`config.mk`:
```
export PLATFORM = asap7
export DESIGN_NAME = alu_op_sequencer
export DESIGN_NICKNAME = d
export VERILOG_FILES = /design/src/rtl/alu_op_sequencer.sv
export SDC_FILE = /design/constraint.sdc
export NUM_CORES = 1
export LEC_CHECK = 0
export BUFFER_PORTS_ARGS = -buffer_cell BUFx2_ASAP7_75t_R
export CAP_MARGIN = 5
export CORE_ASPECT_RATIO = 0.75
export CORE_MARGIN = 1.2
export CORE_UTILIZATION = 51
export CORNER = TC
export DETAILED_ROUTE_END_ITERATION = 8
export PLACE_DENSITY = 0.86
export SYNTH_ARGS = -nofsm -noshare
export SYNTH_HDL_FRONTEND = slang
export SYNTH_SLANG_ARGS = --single-unit
```
`constraint.sdc`:
```
# times in ps, capacitances in fF
create_clock -name CLK -period 280 [get_ports CLK]
set_clock_uncertainty 15 [all_clocks]
set_input_delay 14 -clock CLK [delete_from_list [all_inputs] [get_ports CLK]]
set_output_delay 14 -clock CLK [all_outputs]
set_load 0.5 [all_outputs]
```
`src/rtl/alu_op_sequencer.sv`:
```
`default_nettype none
// ============================================================================
// Module      : alu_op_sequencer
// Description : Command front-end for the ALU unit bank (arith / logic / cmp /
//               shift). Accepts one operation over a valid/ready handshake,
//               latches its operands and function onto the shared unit bus,
//               pulses the selected unit's enable for one cycle, captures that
//               unit's registered result and flag, and presents them over a
//               second valid/ready handshake. Completed results are counted.
//
// Ports       : CLK          clock, all state on the rising edge
//               RST          asynchronous reset, active-low
//               CMD_VALID    command valid
//               CMD_READY    command ready (high only in IDLE, out of reset)
//               CMD_A/CMD_B  command operands            [WIDTH]
//               CMD_FUN      [3:2] unit select, [1:0] unit op
//               ALU_A/ALU_B  operands to all units       [WIDTH]
//               ALU_OP       op code to all units        [2]
//               *_EN         unit enables, one-hot or zero
//               *_OUT        registered unit results     [WIDTH]
//               *_FLAG       registered unit valid flags
//               RES_VALID    result valid
//               RES_READY    result consumed on VALID & READY
//               RES_DATA     captured result             [WIDTH]
//               RES_ERR      selected unit flag was low at capture
//               OP_COUNT     completed-result counter    [CNT_W], wraps
//
// Revision    : 1.0 - initial release
// ============================================================================
module alu_op_sequencer #(
  parameter int WIDTH = 16,
  parameter int CNT_W = 8
) (
  input  logic             CLK,
  input  logic             RST,
  // command side
  input  logic             CMD_VALID,
  output logic             CMD_READY,
  input  logic [WIDTH-1:0] CMD_A,
  input  logic [WIDTH-1:0] CMD_B,
  input  logic [3:0]       CMD_FUN,
  // unit bank side
  output logic [WIDTH-1:0] ALU_A,
  output logic [WIDTH-1:0] ALU_B,
  output logic [1:0]       ALU_OP,
  output logic             ARITH_EN,
  output logic             LOGIC_EN,
  output logic             CMP_EN,
  output logic             SHIFT_EN,
  input  logic [WIDTH-1:0] ARITH_OUT,
  input  logic [WIDTH-1:0] LOGIC_OUT,
  input  logic [WIDTH-1:0] CMP_OUT,
  input  logic [WIDTH-1:0] SHIFT_OUT,
  input  logic             ARITH_FLAG,
  input  logic             LOGIC_FLAG,
  input  logic             CMP_FLAG,
  input  logic             SHIFT_FLAG,
  // result side
  output logic             RES_VALID,
  input  logic             RES_READY,
  output logic [WIDTH-1:0] RES_DATA,
  output logic             RES_ERR,
  output logic [CNT_W-1:0] OP_COUNT
);

  localparam logic [1:0] C_UNIT_ARITH = 2'b00;
  localparam logic [1:0] C_UNIT_LOGIC = 2'b01;
  localparam logic [1:0] C_UNIT_CMP   = 2'b10;
  localparam logic [1:0] C_UNIT_SHIFT = 2'b11;

  typedef enum logic [1:0] {
    S_IDLE    = 2'd0,
    S_ISSUE   = 2'd1,
    S_CAPTURE = 2'd2,
    S_DONE    = 2'd3
  } state_t;

  state_t           r_state;
  state_t           w_state_nxt;
  logic             w_cmd_ready;
  logic             w_accept;
  logic             w_capture;
  logic             w_complete;

  logic [WIDTH-1:0] r_alu_a;
  logic [WIDTH-1:0] r_alu_b;
  logic [1:0]       r_alu_op;
  logic [1:0]       r_unit;
  logic [3:0]       r_en;        // {shift, cmp, logic, arith}
  logic             r_res_valid;
  logic [WIDTH-1:0] r_res_data;
  logic             r_res_err;
  logic [CNT_W-1:0] r_op_count;

  logic [WIDTH-1:0] w_sel_out;
  logic             w_sel_flag;

  // --------------------------------------------------------------------------
  // State register
  // --------------------------------------------------------------------------
  always_ff @(posedge CLK or negedge RST) begin
    if (!RST) begin
      r_state <= S_IDLE;
    end else begin
      r_state <= w_state_nxt;
    end
  end

  // --------------------------------------------------------------------------
  // Next-state and control decode
  // --------------------------------------------------------------------------
  always_comb begin
    w_state_nxt = r_state;
    w_cmd_ready = 1'b0;
    w_accept    = 1'b0;
    w_capture   = 1'b0;
    w_complete  = 1'b0;
    case (r_state)
      S_IDLE: begin
        // Gated by RST so that ready stays low for the whole reset interval,
        // even though the state register already reads IDLE.
        w_cmd_ready = RST;
        if (CMD_VALID) begin
          w_accept    = 1'b1;
          w_state_nxt = S_ISSUE;
        end
      end
      S_ISSUE: begin
        w_state_nxt = S_CAPTURE;
      end
      S_CAPTURE: begin
        w_capture   = 1'b1;
        w_state_nxt = S_DONE;
      end
      S_DONE: begin
        if (RES_READY) begin
          w_complete  = 1'b1;
          w_state_nxt = S_IDLE;
        end
      end
      default: begin
        w_state_nxt = S_IDLE;
      end
    endcase
  end

  // --------------------------------------------------------------------------
  // Result select: the unit registered its result on the edge that ended
  // ISSUE, so during CAPTURE its OUT/FLAG reflect this command.
  // --------------------------------------------------------------------------
  always_comb begin
    w_sel_out  = ARITH_OUT;
    w_sel_flag = ARITH_FLAG;
    case (r_unit)
      C_UNIT_ARITH: begin
        w_sel_out  = ARITH_OUT;
        w_sel_flag = ARITH_FLAG;
      end
      C_UNIT_LOGIC: begin
        w_sel_out  = LOGIC_OUT;
        w_sel_flag = LOGIC_FLAG;
      end
      C_UNIT_CMP: begin
        w_sel_out  = CMP_OUT;
        w_sel_flag = CMP_FLAG;
      end
      C_UNIT_SHIFT: begin
        w_sel_out  = SHIFT_OUT;
        w_sel_flag = SHIFT_FLAG;
      end
      default: begin
        w_sel_out  = ARITH_OUT;
        w_sel_flag = ARITH_FLAG;
      end
    endcase
  end

  // --------------------------------------------------------------------------
  // Datapath registers
  // --------------------------------------------------------------------------
  always_ff @(posedge CLK or negedge RST) begin
    if (!RST) begin
      r_alu_a     <= '0;
      r_alu_b     <= '0;
      r_alu_op    <= '0;
      r_unit      <= '0;
      r_en        <= '0;
      r_res_valid <= 1'b0;
      r_res_data  <= '0;
      r_res_err   <= 1'b0;
      r_op_count  <= '0;
    end else begin
      // Accept only happens in IDLE, so the enable is high exactly for the
      // ISSUE cycle and is cleared on the edge into CAPTURE.
      if (w_accept) begin
        r_alu_a  <= CMD_A;
        r_alu_b  <= CMD_B;
        r_alu_op <= CMD_FUN[1:0];
        r_unit   <= CMD_FUN[3:2];
        r_en     <= 4'b0001 << CMD_FUN[3:2];
      end else begin
        r_en     <= '0;
      end

      if (w_capture) begin
        r_res_data  <= w_sel_out;
        r_res_err   <= ~w_sel_flag;
        r_res_valid <= 1'b1;
      end else if (w_complete) begin
        r_res_valid <= 1'b0;
        r_op_count  <= r_op_count + CNT_W'(1);
      end
    end
  end

  assign CMD_READY = w_cmd_ready;
  assign ALU_A     = r_alu_a;
  assign ALU_B     = r_alu_b;
  assign ALU_OP    = r_alu_op;
  assign ARITH_EN  = r_en[0];
  assign LOGIC_EN  = r_en[1];
  assign CMP_EN    = r_en[2];
  assign SHIFT_EN  = r_en[3];
  assign RES_VALID = r_res_valid;
  assign RES_DATA  = r_res_data;
  assign RES_ERR   = r_res_err;
  assign OP_COUNT  = r_op_count;

endmodule
`default_nettype wire
```
`asap7_excerpts/config.mk`:
```
# Some lines of asap7/config.mk
# A value set with ?= is a default, which the design's own settings replace.
export DONT_USE_CELLS          = *x1p*_ASAP7* *xp*_ASAP7*
export DONT_USE_CELLS          += SDF* ICG*
export IO_PLACER_H             ?= M4
export IO_PLACER_V             ?= M5
export MIN_ROUTING_LAYER       ?= M2
export MIN_CLK_ROUTING_LAYER   ?= M4
export MAX_ROUTING_LAYER       ?= M7
```
`asap7_excerpts/tech.lef`:
```
# Some lines of asap7/lef/asap7_tech_1x_201209.lef
LAYER M2
  TYPE ROUTING ;
  DIRECTION HORIZONTAL ;
  WIDTH 0.018 ;
  PITCH 0.045 0.036 ;
END M2
LAYER M3
  TYPE ROUTING ;
  DIRECTION VERTICAL ;
  PITCH 0.036 ;
  WIDTH 0.018 ;
END M3
LAYER M4
  TYPE ROUTING ;
  DIRECTION HORIZONTAL ;
  PITCH 0.048 ;
  WIDTH 0.024 ;
END M4
LAYER M5
  TYPE ROUTING ;
  DIRECTION VERTICAL ;
  PITCH 0.048 ;
  WIDTH 0.024 ;
END M5
LAYER M6
  TYPE ROUTING ;
  DIRECTION HORIZONTAL ;
  PITCH 0.064 ;
  WIDTH 0.032 ;
END M6
LAYER M7
  TYPE ROUTING ;
  DIRECTION VERTICAL ;
  PITCH 0.064 ;
  WIDTH 0.032 ;
  TYPE ROUTING ;
  DIRECTION VERTICAL ;
END M7
# Some lines of asap7/lef/asap7sc7p5t_28_R_1x_220121a.lef
SITE asap7sc7p5t
  CLASS CORE ;
  SIZE 0.054 BY 0.270 ;
END asap7sc7p5t
```
`asap7_excerpts/setRC.tcl`:
```
# Some lines of asap7/setRC.tcl
# kohm/um and fF/um, for estimates until the routed wires are extracted.
set_layer_rc -layer M2 -resistance 4.62311E-02 -capacitance 1.84542E-01
set_layer_rc -layer M3 -resistance 3.63251E-02 -capacitance 1.53955E-01
set_layer_rc -layer M4 -resistance 2.03083E-02 -capacitance 1.89434E-01
set_layer_rc -layer M5 -resistance 1.93005E-02 -capacitance 1.71593E-01
set_layer_rc -layer M6 -resistance 1.18619E-02 -capacitance 1.76146E-01
set_layer_rc -layer M7 -resistance 1.25311E-02 -capacitance 1.47030E-01
set_wire_rc -signal -resistance 3.23151E-02 -capacitance 1.73323E-01
set_wire_rc -clock -resistance 5.13971E-02 -capacitance 1.44549E-01
```
`asap7_excerpts/cells.lib`:
```
/* An excerpt, not the whole library; the values are those that the flow read. It holds, for a
   selection of cell families, the type with the most total area after synthesis (run 1). It also
   covers part of the worst setup path after layout (run 1). Delay tables are given for some arcs of
   that path, cut to the rows and columns near its slews and loads. The other tables are samples,
   cut to their first index points. Units and nominal conditions, the same in each file, are given
   once. Other cells, attributes and tables are omitted. */
/* asap7/lib/NLDM/asap7sc7p5t_AO_RVT_TT_nldm_211120.lib.gz */
library (asap7sc7p5t_AO_RVT_TT_nldm_211120) {
  delay_model : table_lookup;
  capacitive_load_unit (1,ff);
  leakage_power_unit : "1pW";
  time_unit : "1ps";
  voltage_unit : "1V";
  nom_temperature : 25;
  nom_voltage : 0.7;
  operating_conditions (PVT_0P7V_25C) {
    process : 1;
    temperature : 25;
    voltage : 0.7;
  }
  power_lut_template (power_template_7x7_x1) {
    variable_1 : input_transition_time;
    variable_2 : total_output_net_capacitance;
  }
  cell (AO211x2_ASAP7_75t_R) {
    area : 0.23328;
    leakage_power () {
      value : 187.765;
    }
    pin (Y) {
      direction : output;
      function : "(A1 * A2) + (B) + (C)";
      internal_power () {
        related_pin : "C";
        when : "(!A1 * !A2 * !B)";
        rise_power (power_template_7x7_x1) {
          index_1 ("5, 10, 20");
          index_2 ("1.44, 2.88, 5.76");
          values ( \
            "0.150187, 0.15815, 0.166759", \
            "0.142841, 0.150582, 0.159086", \
            "0.133006, 0.138343, 0.145992" \
          );
        }
      }
    }
    pin (A1) {
      direction : input;
      capacitance : 0.904652;
      rise_capacitance : 0.889725;
      fall_capacitance : 0.904652;
    }
    pin (A2) {
      direction : input;
      capacitance : 0.85239;
      rise_capacitance : 0.844793;
      fall_capacitance : 0.85239;
    }
    pin (B) {
      direction : input;
      capacitance : 0.820134;
      rise_capacitance : 0.806436;
      fall_capacitance : 0.820134;
    }
    pin (C) {
      direction : input;
      capacitance : 0.859869;
      rise_capacitance : 0.859869;
      fall_capacitance : 0.858046;
    }
  }
}
/* asap7/lib/NLDM/asap7sc7p5t_INVBUF_RVT_TT_nldm_220122.lib.gz */
library (asap7sc7p5t_INVBUF_RVT_TT_nldm_211120) {
  lu_table_template (delay_template_7x7_x1) {
    variable_1 : input_net_transition;
    variable_2 : total_output_net_capacitance;
  }
  cell (BUFx2_ASAP7_75t_R) {
    area : 0.0729;
    pin (Y) {
      direction : output;
      function : "A";
      timing () {
        related_pin : "A";
        timing_sense : positive_unate;
        timing_type : combinational;
        cell_rise (delay_template_7x7_x1) {
          index_1 ("5, 10, 20, 40");
          index_2 ("1.44, 2.88");
          values ( \
            "17.1391, 20.4947", \
            "18.9382, 22.2233", \
            "22.2077, 25.515", \
            "27.6291, 31.04" \
          );
        }
      }
    }
    pin (A) {
      direction : input;
      capacitance : 0.534279;
      rise_capacitance : 0.534279;
      fall_capacitance : 0.53423;
    }
  }
  cell (INVx1_ASAP7_75t_R) {
    area : 0.04374;
    leakage_power () {
      value : 51.1588;
    }
    pin (Y) {
      direction : output;
      function : "!A";
    }
    pin (A) {
      direction : input;
      capacitance : 0.619928;
      rise_capacitance : 0.619928;
      fall_capacitance : 0.619647;
    }
  }
}
/* asap7/lib/NLDM/asap7sc7p5t_OA_RVT_TT_nldm_211120.lib.gz */
library (asap7sc7p5t_OA_RVT_TT_nldm_211120) {
  lu_table_template (delay_template_7x7_x1) {
    variable_1 : input_net_transition;
    variable_2 : total_output_net_capacitance;
  }
  cell (OA21x2_ASAP7_75t_R) {
    area : 0.10206;
    leakage_power () {
      value : 177.822;
    }
    pin (Y) {
      direction : output;
      function : "(A1 * B) + (A2 * B)";
    }
    pin (A1) {
      direction : input;
      capacitance : 0.554684;
      rise_capacitance : 0.547145;
      fall_capacitance : 0.554684;
    }
    pin (A2) {
      direction : input;
      capacitance : 0.584891;
      rise_capacitance : 0.583924;
      fall_capacitance : 0.584891;
    }
    pin (B) {
      direction : input;
      capacitance : 0.572654;
      rise_capacitance : 0.572654;
      fall_capacitance : 0.565111;
    }
  }
  cell (OA31x2_ASAP7_75t_R) {
    area : 0.2187;
    pin (Y) {
      direction : output;
      function : "(A1 * B1) + (A2 * B1) + (A3 * B1)";
      timing () {
        related_pin : "A2";
        timing_sense : positive_unate;
        timing_type : combinational;
        cell_rise (delay_template_7x7_x1) {
          index_1 ("5, 10");
          index_2 ("1.44, 2.88");
          values ( \
            "25.9342, 29.8794", \
            "27.3955, 31.3509" \
          );
        }
      }
    }
    pin (A1) {
      direction : input;
      capacitance : 0.881756;
      rise_capacitance : 0.865563;
      fall_capacitance : 0.881756;
    }
    pin (A2) {
      direction : input;
      capacitance : 0.886317;
      rise_capacitance : 0.871746;
      fall_capacitance : 0.886317;
    }
    pin (A3) {
      direction : input;
      capacitance : 1.06364;
      rise_capacitance : 1.06364;
      fall_capacitance : 1.06217;
    }
    pin (B1) {
      direction : input;
      capacitance : 0.5018;
      rise_capacitance : 0.5018;
      fall_capacitance : 0.494049;
    }
  }
}
/* asap7/lib/NLDM/asap7sc7p5t_SEQ_RVT_TT_nldm_220123.lib */
library (asap7sc7p5t_SEQ_RVT_TT_nldm_220123) {
  lu_table_template (delay_template_7x7) {
    variable_1 : input_net_transition;
    variable_2 : total_output_net_capacitance;
  }
  power_lut_template (passive_power_template_7x1) {
    variable_1 : input_transition_time;
  }
  cell (DFFASRHQNx1_ASAP7_75t_R) {
    area : 0.37908;
    leakage_power () {
      value : 288.555;
    }
    pin (QN) {
      direction : output;
      function : "IQN";
      timing () {
        related_pin : "CLK";
        timing_sense : non_unate;
        timing_type : rising_edge;
        cell_fall (delay_template_7x7) {
          index_1 ("20, 40, 80");
          index_2 ("1.44, 2.88");
          values ( \
            "63.2169, 72.3062", \
            "68.8819, 77.9739", \
            "77.1001, 86.1947" \
          );
        }
      }
    }
    pin (CLK) {
      direction : input;
      capacitance : 0.462899;
      rise_capacitance : 0.462899;
      fall_capacitance : 0.461096;
      internal_power () {
        when : "(!D * !RESETN * !SETN * !QN)";
        rise_power (passive_power_template_7x1) {
          index_1 ("5, 10, 20");
          values ( \
            "0.267014, 0.264108, 0.259228" \
          );
        }
      }
    }
    pin (D) {
      direction : input;
      capacitance : 0.561679;
      rise_capacitance : 0.561679;
      fall_capacitance : 0.558755;
    }
    pin (RESETN) {
      direction : input;
      capacitance : 0.73979;
      rise_capacitance : 0.73979;
      fall_capacitance : 0.737324;
    }
    pin (SETN) {
      direction : input;
      capacitance : 1.07945;
      rise_capacitance : 1.07724;
      fall_capacitance : 1.07945;
    }
    ff (IQN,IQNN) {
      clear : "!SETN";
      clocked_on : "CLK";
      next_state : "!D";
      preset : "!RESETN";
    }
  }
}
/* asap7/lib/NLDM/asap7sc7p5t_SIMPLE_RVT_TT_nldm_211120.lib.gz */
library (asap7sc7p5t_SIMPLE_RVT_TT_nldm_211120) {
  lu_table_template (delay_template_7x7_x1) {
    variable_1 : input_net_transition;
    variable_2 : total_output_net_capacitance;
  }
  cell (AND2x2_ASAP7_75t_R) {
    area : 0.08748;
    leakage_power () {
      value : 149.786;
    }
    pin (Y) {
      direction : output;
      function : "(A * B)";
    }
    pin (A) {
      direction : input;
      capacitance : 0.483326;
      rise_capacitance : 0.483326;
      fall_capacitance : 0.470103;
    }
    pin (B) {
      direction : input;
      capacitance : 0.526322;
      rise_capacitance : 0.526025;
      fall_capacitance : 0.526322;
    }
  }
  cell (NAND2x1_ASAP7_75t_R) {
    area : 0.08748;
    pin (Y) {
      direction : output;
      function : "(!A) + (!B)";
      timing () {
        related_pin : "A";
        timing_sense : negative_unate;
        timing_type : combinational;
        cell_rise (delay_template_7x7_x1) {
          index_1 ("20, 40, 80, 160");
          index_2 ("0.72, 1.44");
          values ( \
            "15.7507, 18.7545", \
            "21.3315, 25.3203", \
            "29.1912, 34.8475", \
            "40.4332, 48.1528" \
          );
        }
      }
    }
    pin (A) {
      direction : input;
      capacitance : 0.990183;
      rise_capacitance : 0.990183;
      fall_capacitance : 0.953971;
    }
    pin (B) {
      direction : input;
      capacitance : 0.990331;
      rise_capacitance : 0.988843;
      fall_capacitance : 0.990331;
    }
  }
}
```
---- Use of the excerpt's cells after synthesis (run 1) ----
cells by type
  library cell      number  total area (µm²)
  DFFASRHQNx1       68      25.777
  AO211x2           32      7.465
  AND2x2            66      5.774
  INVx1             70      3.062
  OA21x2            20      2.041
  BUFx2             9       0.656
  NAND2x1           4       0.350
  OA31x2            1       0.219
  other types (22)  103     12.962
  all cells         373     58.305

---- Slew, load and delay along the final worst setup path (run 1) ----
Extracted parasitics: loads include the wires, and delays are computed at the effective capacitance, not at the whole load.
launch
  path type ............................... register to register
  launch clock arrival .................... 62.2 ps
arc by arc
  library cell  arc        edges         wire delay to the input (ps)  slew at the input (ps)  fanout  load (fF)  cell delay (ps)
  DFFASRHQNx1   CLK to QN  rise to fall  0.0                           23.8                    2       2.10       68.3
  BUFx3         A to Y     fall to fall  0.2                           33.3                    36      22.69      48.0
  NAND2x1       A to Y     fall to rise  5.7                           63.4                    1       0.46       24.1
  OA211x2       B to Y     rise to rise  0.0                           23.3                    1       0.66       29.1
  BUFx2         A to Y     rise to rise  0.1                           12.5                    1       0.96       18.6
  OA31x2        A2 to Y    rise to rise  0.1                           8.6                     1       0.71       25.0
  BUFx2         A to Y     rise to rise  0.1                           10.4                    1       0.81       17.6
at the end point
  data arrival time ....................... 299.1 ps
  data required time ...................... 311.1 ps
  path slack .............................. 12.0 ps

==> impl_metrics.tcl, run 1 <==
set metrics [dict create \
    status "finished clean" \
    power_per_standard_cell_area_nw_per_um2 19530 \
    final_setup_vio_count 0 \
    timing.setup.tns_ps 0 \
    crit_path_max_incr_delay_ps 68 \
    post_synth.cell_area_avg_um2 0.1563 \
    worstRegToRegCells 6 \
    worst_hold_startpoint "CMD_B[0]" \
    area.growth.synth_to_final_pct 52.26 \
    cell_with_the_biggest_individual_delay_on_the_critical_path "DFFASRHQNx1_ASAP7_75t_R" \
    cts_buffer_depth 2 \
    drive_above_1_share_pct 67.64 \
    synth_top_cell_by_area "DFFASRHQNx1_ASAP7_75t_R" \
    groute.usage.overall_pct 11.30 \
    grt_max_degree 63 \
    detailedRoute.firstIterationViolations 74 \
    cts_tree "built" \
    vias 5226 \
    die_x_extent_um 14.75 \
    synthesis.area_um2 58.31 \
    worst-path-max-fanout 36 \
    cts_num_sinks 68 \
    drtAntennaViolNets 0 \
    detailed_place_hpwl_um 1013 \
    ys_warn_count 1 \
    avgViaCountPerCell 6.119 \
    ys_seq_elements 68 \
    floorplan.core_area_um2 109.2 \
    setup.worst_path.end_class "register" \
    clk_root_buffer_cell "BUFx4_ASAP7_75t_R" \
    layoutNonFillerInstCount 854 \
    setup.worst_path.class "reg2reg" \
    timing.hold.worst.class "in2reg" \
    placement_rows 33 \
    first_global_vias 5010 \
    min_path_cells 5 \
    timing.reg2reg.setup_slack_ps 12 \
    die_area_um2 171.9 \
    synthDistinctLibCells 30 \
    num_antenna_cells 0 \
    drv_cap 0 \
    final-max-slew-violation-count 0 \
    worst_pin_slew_ps 116.4 \
    grt_remaining_overflow 0 \
    htree_levels 3 \
    seq_area_frac_synth_pct 44.21 \
    portBuffers 172 \
    worstPathArrival_ps 299 \
    clock_latency_late_sink_ps 62 \
    async_flop_share_pct 100.0 \
    clock_slew_at_the_register_clock_pins_of_the_worst_setup_and_hold_paths_ps 24 \
    synth_largest_type_area_fraction_pct 44.21 \
    gp_congestion 0.5947 \
    wire_length_per_cell_um 1.956 \
    cts_inserted_buffers 9 \
    cp.required_ps 311 \
    grt_setup_unrepaired "no" \
    worstHoldEndpoint "ALU_B[0]" \
    drt_pre_antenna_iters 4 \
    chipHeight_um 11.66 \
    timing.critical_path.cells "BUFx3, NAND2x1, OA211x2, BUFx2, OA31x2, BUFx2" \
    final-hold-violation-count 0 \
    timing.slew.headroom_pct 63.62 \
    fin_hold_ws_ps 5.754 \
    nNetsFinal 891 \
    crit_path_start_kind "register" \
    synthesis.instances 373 \
    vdd.ir_drop.worst_v 0.005522 \
    initial_utilization_pct 53.38 \
    post-route-period-util_pct 95.73 \
    top_level_ports 173 \
    finalPower_mw 1.734 \
    ys_dominant_reg_cell "DFFASRHQNx1_ASAP7_75t_R" \
    min_period_ps 268.0 \
    fillers 427 \
    postRouteWirelength_um 1670 \
    critical-path-top-cell-by-count "BUFx2_ASAP7_75t_R" \
    place.detailed.instances 666 \
    number_of_remaining_drc_errors 0 \
    regToRegStartpoint "r_unit[0]" \
    fmax_ghz 3.731 \
    grt_pass1_wl_um 2454 \
    leakage_nw 64.31 \
    r2r-end "RES_ERR" \
    worstSetupStartpoint "r_unit[0]" \
    synth.top_cells.by_area "DFFASRHQNx1_ASAP7_75t_R, AO211x2_ASAP7_75t_R, AND2x2_ASAP7_75t_R" \
]
## worst max-delay path: cells and delay by family, from the launching register on
kind | cells | cell delay (ps)
DFF | 1 | 68
AOI/OAI and AO/OA | 2 | 54
and+or+nand+nor | 1 | 24
buffers and inverters | 3 | 84
## through the flow
step	setup slack (ps)	area (µm²)	util (%)
after global placement	38.99	74.52	68.23
after detailed placement	34.74	74.52	68.23
after CTS	17.62	86.52	79.22
after floorplan	50.86	61.24	-
after global routing	4.558	88.78	81.28
final	11.97	88.78	81.28
## kinds of logic after synthesis
kind of cell,after synthesis,share of synthesized area (%)
simple gates,92,14.70
compound gates,108,29.28
other cells,1,0.07502
buf+inv,96,9.402
flops,68,44.21
xor+xnor,8,2.326
## synth_stat cells, types with 4 or more instances
cell type,count
AND2x2_ASAP7_75t_R,66
AND3x1_ASAP7_75t_R,4
AO211x2_ASAP7_75t_R,32
AO21x1_ASAP7_75t_R,27
AO21x2_ASAP7_75t_R,10
AO31x2_ASAP7_75t_R,16
BUFx2_ASAP7_75t_R,9
BUFx3_ASAP7_75t_R,7
DFFASRHQNx1_ASAP7_75t_R,68
INVx1_ASAP7_75t_R,70
NAND2x1_ASAP7_75t_R,4
OA21x2_ASAP7_75t_R,20
OR2x2_ASAP7_75t_R,5
OR5x1_ASAP7_75t_R,4
XNOR2x1_ASAP7_75t_R,5
## registers in the layout, indices dropped and copies added (netlist names)
register   count
ALU_A         16
r_en           4
OP_COUNT       8
ALU_OP         2
ALU_B         16
RES_DATA      16
RES_VALID      1
r_state        2
RES_ERR        1
r_unit         2
## cell type report
cell class | instances | area, µm² | area share, %
inverters | 74 | 3.310 | 3.728
well taps | 66 | 1.925 | 2.168
flip-flops and latches | 68 | 25.78 | 29.04
repair buffers | 354 | 26.08 | 29.38
clock buffers | 11 | 1.298 | 1.462
multi-input cells | 208 | 27.00 | 30.42
tie cells | 68 | 2.974 | 3.350
clock inverters | 5 | 0.4082 | 0.4598
## worst max path at each step
stage / to / slack (ps) / cells after the start
after floorplan: RES_DATA[10] / 51 / 5
after global placement: ALU_A[7] / 39 / 4
after detailed placement: r_unit[0] / 35 / 4
after CTS: RES_DATA[0] / 18 / 6
after global routing: RES_DATA[2] / 5 / 6
final: RES_ERR / 12 / 6
## layout by cell type (no fill, tap or decap), drive strengths merged
cell and count:
NAND3 1, AO31 16, OR3 2, OA31 1
OR2 6, AO211 32, NAND2 4, DFFASRHQN 68
INV 79, BUF 365, AO21 37, XNOR2 8
OA211 2, AND3 5, OR4 3, TIEHI 68
OR5 4, OA21 20, AND2 67
## timing repair
action                                 in CTS  in global routing
endpoints found under the hold margin     131                 17
setup endpoints to repair                   1                  0
resized for setup                           0                  0
hold buffers                              140                 31
setup buffers                               1                  0
## where the power goes
group          switching (mW)  total [mW]  internal (mW)
Clock                   0.108       0.200         0.0927
Combinational           0.446        1.01          0.560
Sequential             0.0595       0.527          0.467
Total                   0.614        1.73           1.12
## per-layer routing
metal  GRT usage [%]  wire length [µm]  vias up
M5             3.271                78        0
M2             21.75               506     2727
M4             6.653               272       77
M3             23.67               813      466
M6                 0                 0        0
M7                 0                 0        -
M1                 -                 -     1956
Note: power is estimated with default switching activity, not from simulation.
==> inputs of run 2 (changes only) <==
==> constraint.sdc (replaced) <==
# times in ps, capacitances in fF
create_clock -name CLK -period 280 [get_ports CLK]
set_clock_uncertainty 15 [all_clocks]
set_input_delay 28 -clock CLK [delete_from_list [all_inputs] [get_ports CLK]]
set_output_delay 28 -clock CLK [all_outputs]
set_load 0.5 [all_outputs]
==> impl_metrics.tcl, run 2 (same netlist as run 1, synthesis figures left out) <==
set metrics [dict create \
    drtAntennaViolNets 0 \
    floorplan.core_area_um2 109.2 \
    worst_pin_slew_ps 142.8 \
    die_x_extent_um 14.75 \
    post-route-period-util_pct 92.65 \
    chipHeight_um 11.66 \
    intPower_mw 1.085 \
    final-hold-violation-count 1 \
    crit_path_start_kind "register" \
    worstPathArrival_ps 216 \
    clock_slew_at_the_register_clock_pins_of_the_worst_setup_and_hold_paths_ps 24 \
    failed_checks "negative hold slack" \
    grt_setup_unrepaired "no" \
    avgViaCountPerCell 5.980 \
    clk_root_buffer_cell "BUFx4_ASAP7_75t_R" \
    groute.usage.overall_pct 9.977 \
    drive_above_1_share_pct 63.73 \
    cp.required_ps 237 \
    final-max-slew-violation-count 0 \
    net_switching_power_mw 0.5853 \
    status "finished, violations left" \
    finalPower_mw 1.670 \
    power_per_standard_cell_area_nw_per_um2 20220 \
    initial_utilization_pct 53.38 \
    fmax_ghz 3.855 \
    portBuffers 172 \
    worst-path-max-fanout 6 \
    seqPwrFrac_pct 31.3 \
    final_common_cell "BUFx2_ASAP7_75t_R" \
    timing.reg2reg.setup_slack_ps 29 \
    vias 4599 \
    final_setup_vio_count 0 \
    clock_power_share_pct 12.0 \
    setup.worst_path.class "reg2out" \
    min_period_ps 259.4 \
    cts_tree "built" \
    cts_inserted_buffers 9 \
    detailed_place_hpwl_um 1013 \
    timing.hold.worst.class "in2async" \
    top_level_ports 173 \
    power_switching_share_pct 35.04 \
    drt_pre_antenna_iters 4 \
    placement_rows 33 \
    cts_buffer_depth 2 \
    area.growth.synth_to_final_pct 41.69 \
    vdd.ir_drop.worst_v 0.005492 \
    drv_cap 0 \
    cts.repair.resized 0 \
    wire_length_per_cell_um 1.823 \
    gp_congestion 0.5947 \
    detailedRoute.firstIterationViolations 104 \
    first_global_vias 4533 \
    die_area_um2 171.9 \
    number_of_remaining_drc_errors 0 \
    grt_max_degree 69 \
    most-common-layout-cells "BUFx2_ASAP7_75t_R, INVx1_ASAP7_75t_R, DFFASRHQNx1_ASAP7_75t_R, TIEHIx1_ASAP7_75t_R, AND2x2_ASAP7_75t_R" \
    fin_hold_ws_ps -0.4554 \
    grt_pass1_wl_um 2203 \
    nNetsFinal 806 \
    timing.setup.tns_ps 0 \
    grt_remaining_overflow 0 \
    postRouteWirelength_um 1402 \
    setup.worst_path.end_class "primary output" \
    htree_levels 3 \
    leakage_nw 57.96 \
    timing.slew.headroom_pct 55.39 \
    power.combinational.fraction_pct 56.7 \
    clock_latency_late_sink_ps 62 \
    cts_num_sinks 68 \
    num_antenna_cells 0 \
]
-- run 2: cell count changes in the layout (fill, tap and decap cells not counted) --
cell               previous run  this run
BUFx3_ASAP7_75t_R             9        11
BUFx2_ASAP7_75t_R           343       256
-- run 2: worst paths after layout --
kind / start / to / depth (start not counted)
max in group asynchronous: RST / ALU_B[15] / 4
min reg2reg: OP_COUNT[7] / OP_COUNT[7] / 2
min in group CLK: CMD_B[0] / ALU_B[0] / 4
min: RST / OP_COUNT[7] / 4
max reg2reg: r_state[0] / ALU_A[7] / 5
max: r_state[0] / CMD_READY / 3
-- run 2: area by class of cell --
| class | count | area (µm²) |
|---|---|---|
| Fill cell | 481 | 26.61 |
| Clock inverter | 5 | 0.4082 |
| Timing Repair Buffer | 269 | 19.92 |
| Multi-Input combinational cell | 208 | 27.00 |
| Sequential cell | 68 | 25.78 |
| Clock buffer | 11 | 1.298 |
| Tap cell | 66 | 1.925 |
| Tie cell | 68 | 2.974 |
| Inverter | 74 | 3.310 |
-- run 2: layer usage --
metal / global-route usage, % / routed length (µm) / up-vias
M7: 0 / 0 / -
M6: 0 / 0 / 0
M5: 3.562 / 73 / 0
M4: 6.162 / 243 / 71
M3: 19.27 / 628 / 359
M2: 20.30 / 457 / 2385
M1: - / - / 1784
-- run 2: timing repair --
item / CTS / global route
hold endpoints to repair: 126 / 6
hold buffers: 78 / 6
setup buffers: 1 / 2
endpoints found under the setup margin: 1 / 1
-- run 2: power by group through the flow --
stage,clock network (mW),registers (mW),logic (mW)
3_5_place_dp,0,0.537,0.858
4_1_cts,0.202,0.525,0.937
5_1_grt,0.211,0.529,0.995
2_1_floorplan,0,0.520,0.666
6_report,0.201,0.523,0.947
3_3_place_gp,0,0.535,0.846
-- run 2: metrics by stage --
stage / hold slack (ps) / instance area, µm² / instances / setup slack (ps) / utilization (%)
after CTS: 0.5993 / 82.00 / 761 / 4.356 / 75.08
after floorplan: -8.163 / 61.24 / 440 / 50.86 / -
after detailed placement: 38.48 / 74.52 / 666 / 34.74 / 68.23
after global routing: 0.05428 / 82.61 / 769 / 11.75 / 75.64
final: -0.4554 / 82.61 / 769 / 20.58 / 75.64
after global placement: 38.61 / 74.52 / 666 / 38.99 / 68.23
-- run 2: worst max-delay path: stages (launching register included) --
cell	delay (ps)
DFFASRHQNx1_ASAP7_75t_R	76
BUFx3_ASAP7_75t_R	33
AND3x1_ASAP7_75t_R	26
BUFx2_ASAP7_75t_R	18
==> inputs of run 3 (changes only) <==
Settings changed: MAX_ROUTING_LAYER from default to M5.
==> impl_metrics.tcl, run 3 (same netlist as run 1, synthesis figures left out) <==
set metrics [dict create \
    status "finished clean" \
    die_x_extent_um 14.75 \
    num_antenna_cells 0 \
    finalPower_mw 1.674 \
    power_switching_share_pct 35.38 \
    final-max-slew-violation-count 0 \
    drv_cap 0 \
    grt.busiest_layer "M2" \
    cts_inserted_buffers 9 \
    number_of_remaining_drc_errors 0 \
    detailed_place_hpwl_um 995.1 \
    cts_buffer_depth 2 \
    clock_latency_late_sink_ps 62 \
    vias 4644 \
    grt_util_m3_pct 19.07 \
    avgViaCountPerCell 5.916 \
    power_per_standard_cell_area_nw_per_um2 19980 \
    drtAntennaViolNets 0 \
    clk_root_buffer_cell "BUFx4_ASAP7_75t_R" \
    worst-path-max-fanout 17 \
    cp.required_ps 237 \
    placement_rows 33 \
    grt_max_degree 69 \
    final_setup_vio_count 0 \
    groute.usage.overall_pct 13.00 \
    worst_pin_slew_ps 124.5 \
    timing.slew.headroom_pct 61.10 \
    grt_setup_unrepaired "no" \
    leakage_nw 59.14 \
    vdd.ir_drop.worst_v 0.005300 \
    most-common-layout-cells "BUFx2_ASAP7_75t_R, INVx1_ASAP7_75t_R, DFFASRHQNx1_ASAP7_75t_R, TIEHIx1_ASAP7_75t_R, AND2x2_ASAP7_75t_R" \
    die_area_um2 171.9 \
    crit_path_start_kind "register" \
    seqPwrFrac_pct 31.1 \
    area.growth.synth_to_final_pct 43.76 \
    fmax_ghz 3.889 \
    net_switching_power_mw 0.5924 \
    portBuffers 172 \
    gp_congestion 0.6425 \
    drive_above_1_share_pct 64.53 \
    cts_num_sinks 68 \
    worstPathArrival_ps 214 \
    cts_tree "built" \
    post-route-period-util_pct 91.84 \
    detailedRoute.firstIterationViolations 149 \
    global_route.usage.m2_pct 21.44 \
    setup.worst_path.end_class "primary output" \
    setup.worst_path.class "reg2out" \
    floorplan.core_area_um2 109.2 \
    initial_utilization_pct 53.38 \
    min_period_ps 257.2 \
    clock_power_share_pct 11.9 \
    intPower_mw 1.082 \
    grt_m4_usage_pct 5.322 \
    power.combinational.fraction_pct 57.0 \
    worst_hold_startpoint "CMD_A[2]" \
    postRouteWirelength_um 1425 \
    top_level_ports 173 \
    final_common_cell "BUFx2_ASAP7_75t_R" \
    drt_pre_antenna_iters 4 \
    first_global_vias 4482 \
    final-hold-violation-count 0 \
    timing.hold.worst.class "in2reg" \
    nNetsFinal 822 \
    grt_remaining_overflow 0 \
    worstSetupStartpoint "r_state[1]" \
    grt_pass1_wl_um 2180 \
    chipHeight_um 11.66 \
    regToRegStartpoint "r_unit[0]" \
    wire_length_per_cell_um 1.815 \
    timing.setup.tns_ps 0 \
    clock_slew_at_the_register_clock_pins_of_the_worst_setup_and_hold_paths_ps 26 \
    htree_levels 3 \
]
-- run 3: cell count changes in the layout (fill, tap and decap cells not counted) --
cell | before | now
BUFx8_ASAP7_75t_R | 1 | 0
INVx3_ASAP7_75t_R | 4 | 3
INVx6_ASAP7_75t_R | 0 | 2
BUFx6f_ASAP7_75t_R | 2 | 3
BUFx3_ASAP7_75t_R | 11 | 10
BUFx2_ASAP7_75t_R | 256 | 272
-- run 3: through the flow --
stage	instance area, µm²	worst slack (ps)	hold slack, ps	cells	utilization [%]
floorplan	61.24	50.86	-8.163	440	-
global placement	74.49	38.25	38.05	665	68.20
detailed placement	74.49	36.73	38.28	665	68.20
CTS	82.61	3.454	0.01205	769	75.64
global route	83.82	12.46	-0.04410	785	76.75
finish	83.82	22.85	2.058	785	76.75
-- run 3: critical path, cell delays in order, from the launching register on --
cell                     delay (ps)
DFFASRHQNx1_ASAP7_75t_R          63
BUFx3_ASAP7_75t_R                36
AND3x1_ASAP7_75t_R               31
BUFx2_ASAP7_75t_R                18
-- run 3: cell type report --
class | count | area [µm²]
Clock buffer | 10 | 1.123
Clock inverter | 6 | 0.5686
Fill cell | 468 | 25.40
Inverter | 74 | 3.310
Multi-Input combinational cell | 208 | 27.00
Sequential cell | 68 | 25.78
Tap cell | 66 | 1.925
Tie cell | 68 | 2.974
Timing Repair Buffer | 285 | 21.14
-- run 3: metal layers --
metal / routed length (µm) / vias up
M4: 216 / 70
M6: 0 / 0
M7: 0 / -
M3: 648 / 395
M1: - / 1818
M2: 492 / 2361
M5: 68 / 0
-- run 3: what timing repair did --
action,4_1_cts,5_1_grt
setup buffers,1,3
hold buffers,87,13
endpoints found under the setup margin,1,1
gates resized for setup,0,0
endpoints found under the hold margin,126,13
-- run 3: final timing paths --
kind                                    end  slack, ps  cells after the start
min in group asynchronous       OP_COUNT[7]         10                      4
worst min-delay path               ALU_A[2]          2                      4
worst max-delay path              CMD_READY         23                      3
worst max register to register  RES_DATA[2]         29                      5
max in group asynchronous         ALU_OP[0]        199                      4
worst min register to register    RES_VALID         53                      2
-- run 3: power groups by stage --
stage	combinational, mW	clock, mW	sequential, mW
floorplan	0.666	0	0.520
global placement	0.844	0	0.534
detailed placement	0.856	0	0.536
CTS	0.938	0.203	0.523
global route	1.00	0.212	0.528
finish	0.954	0.200	0.521
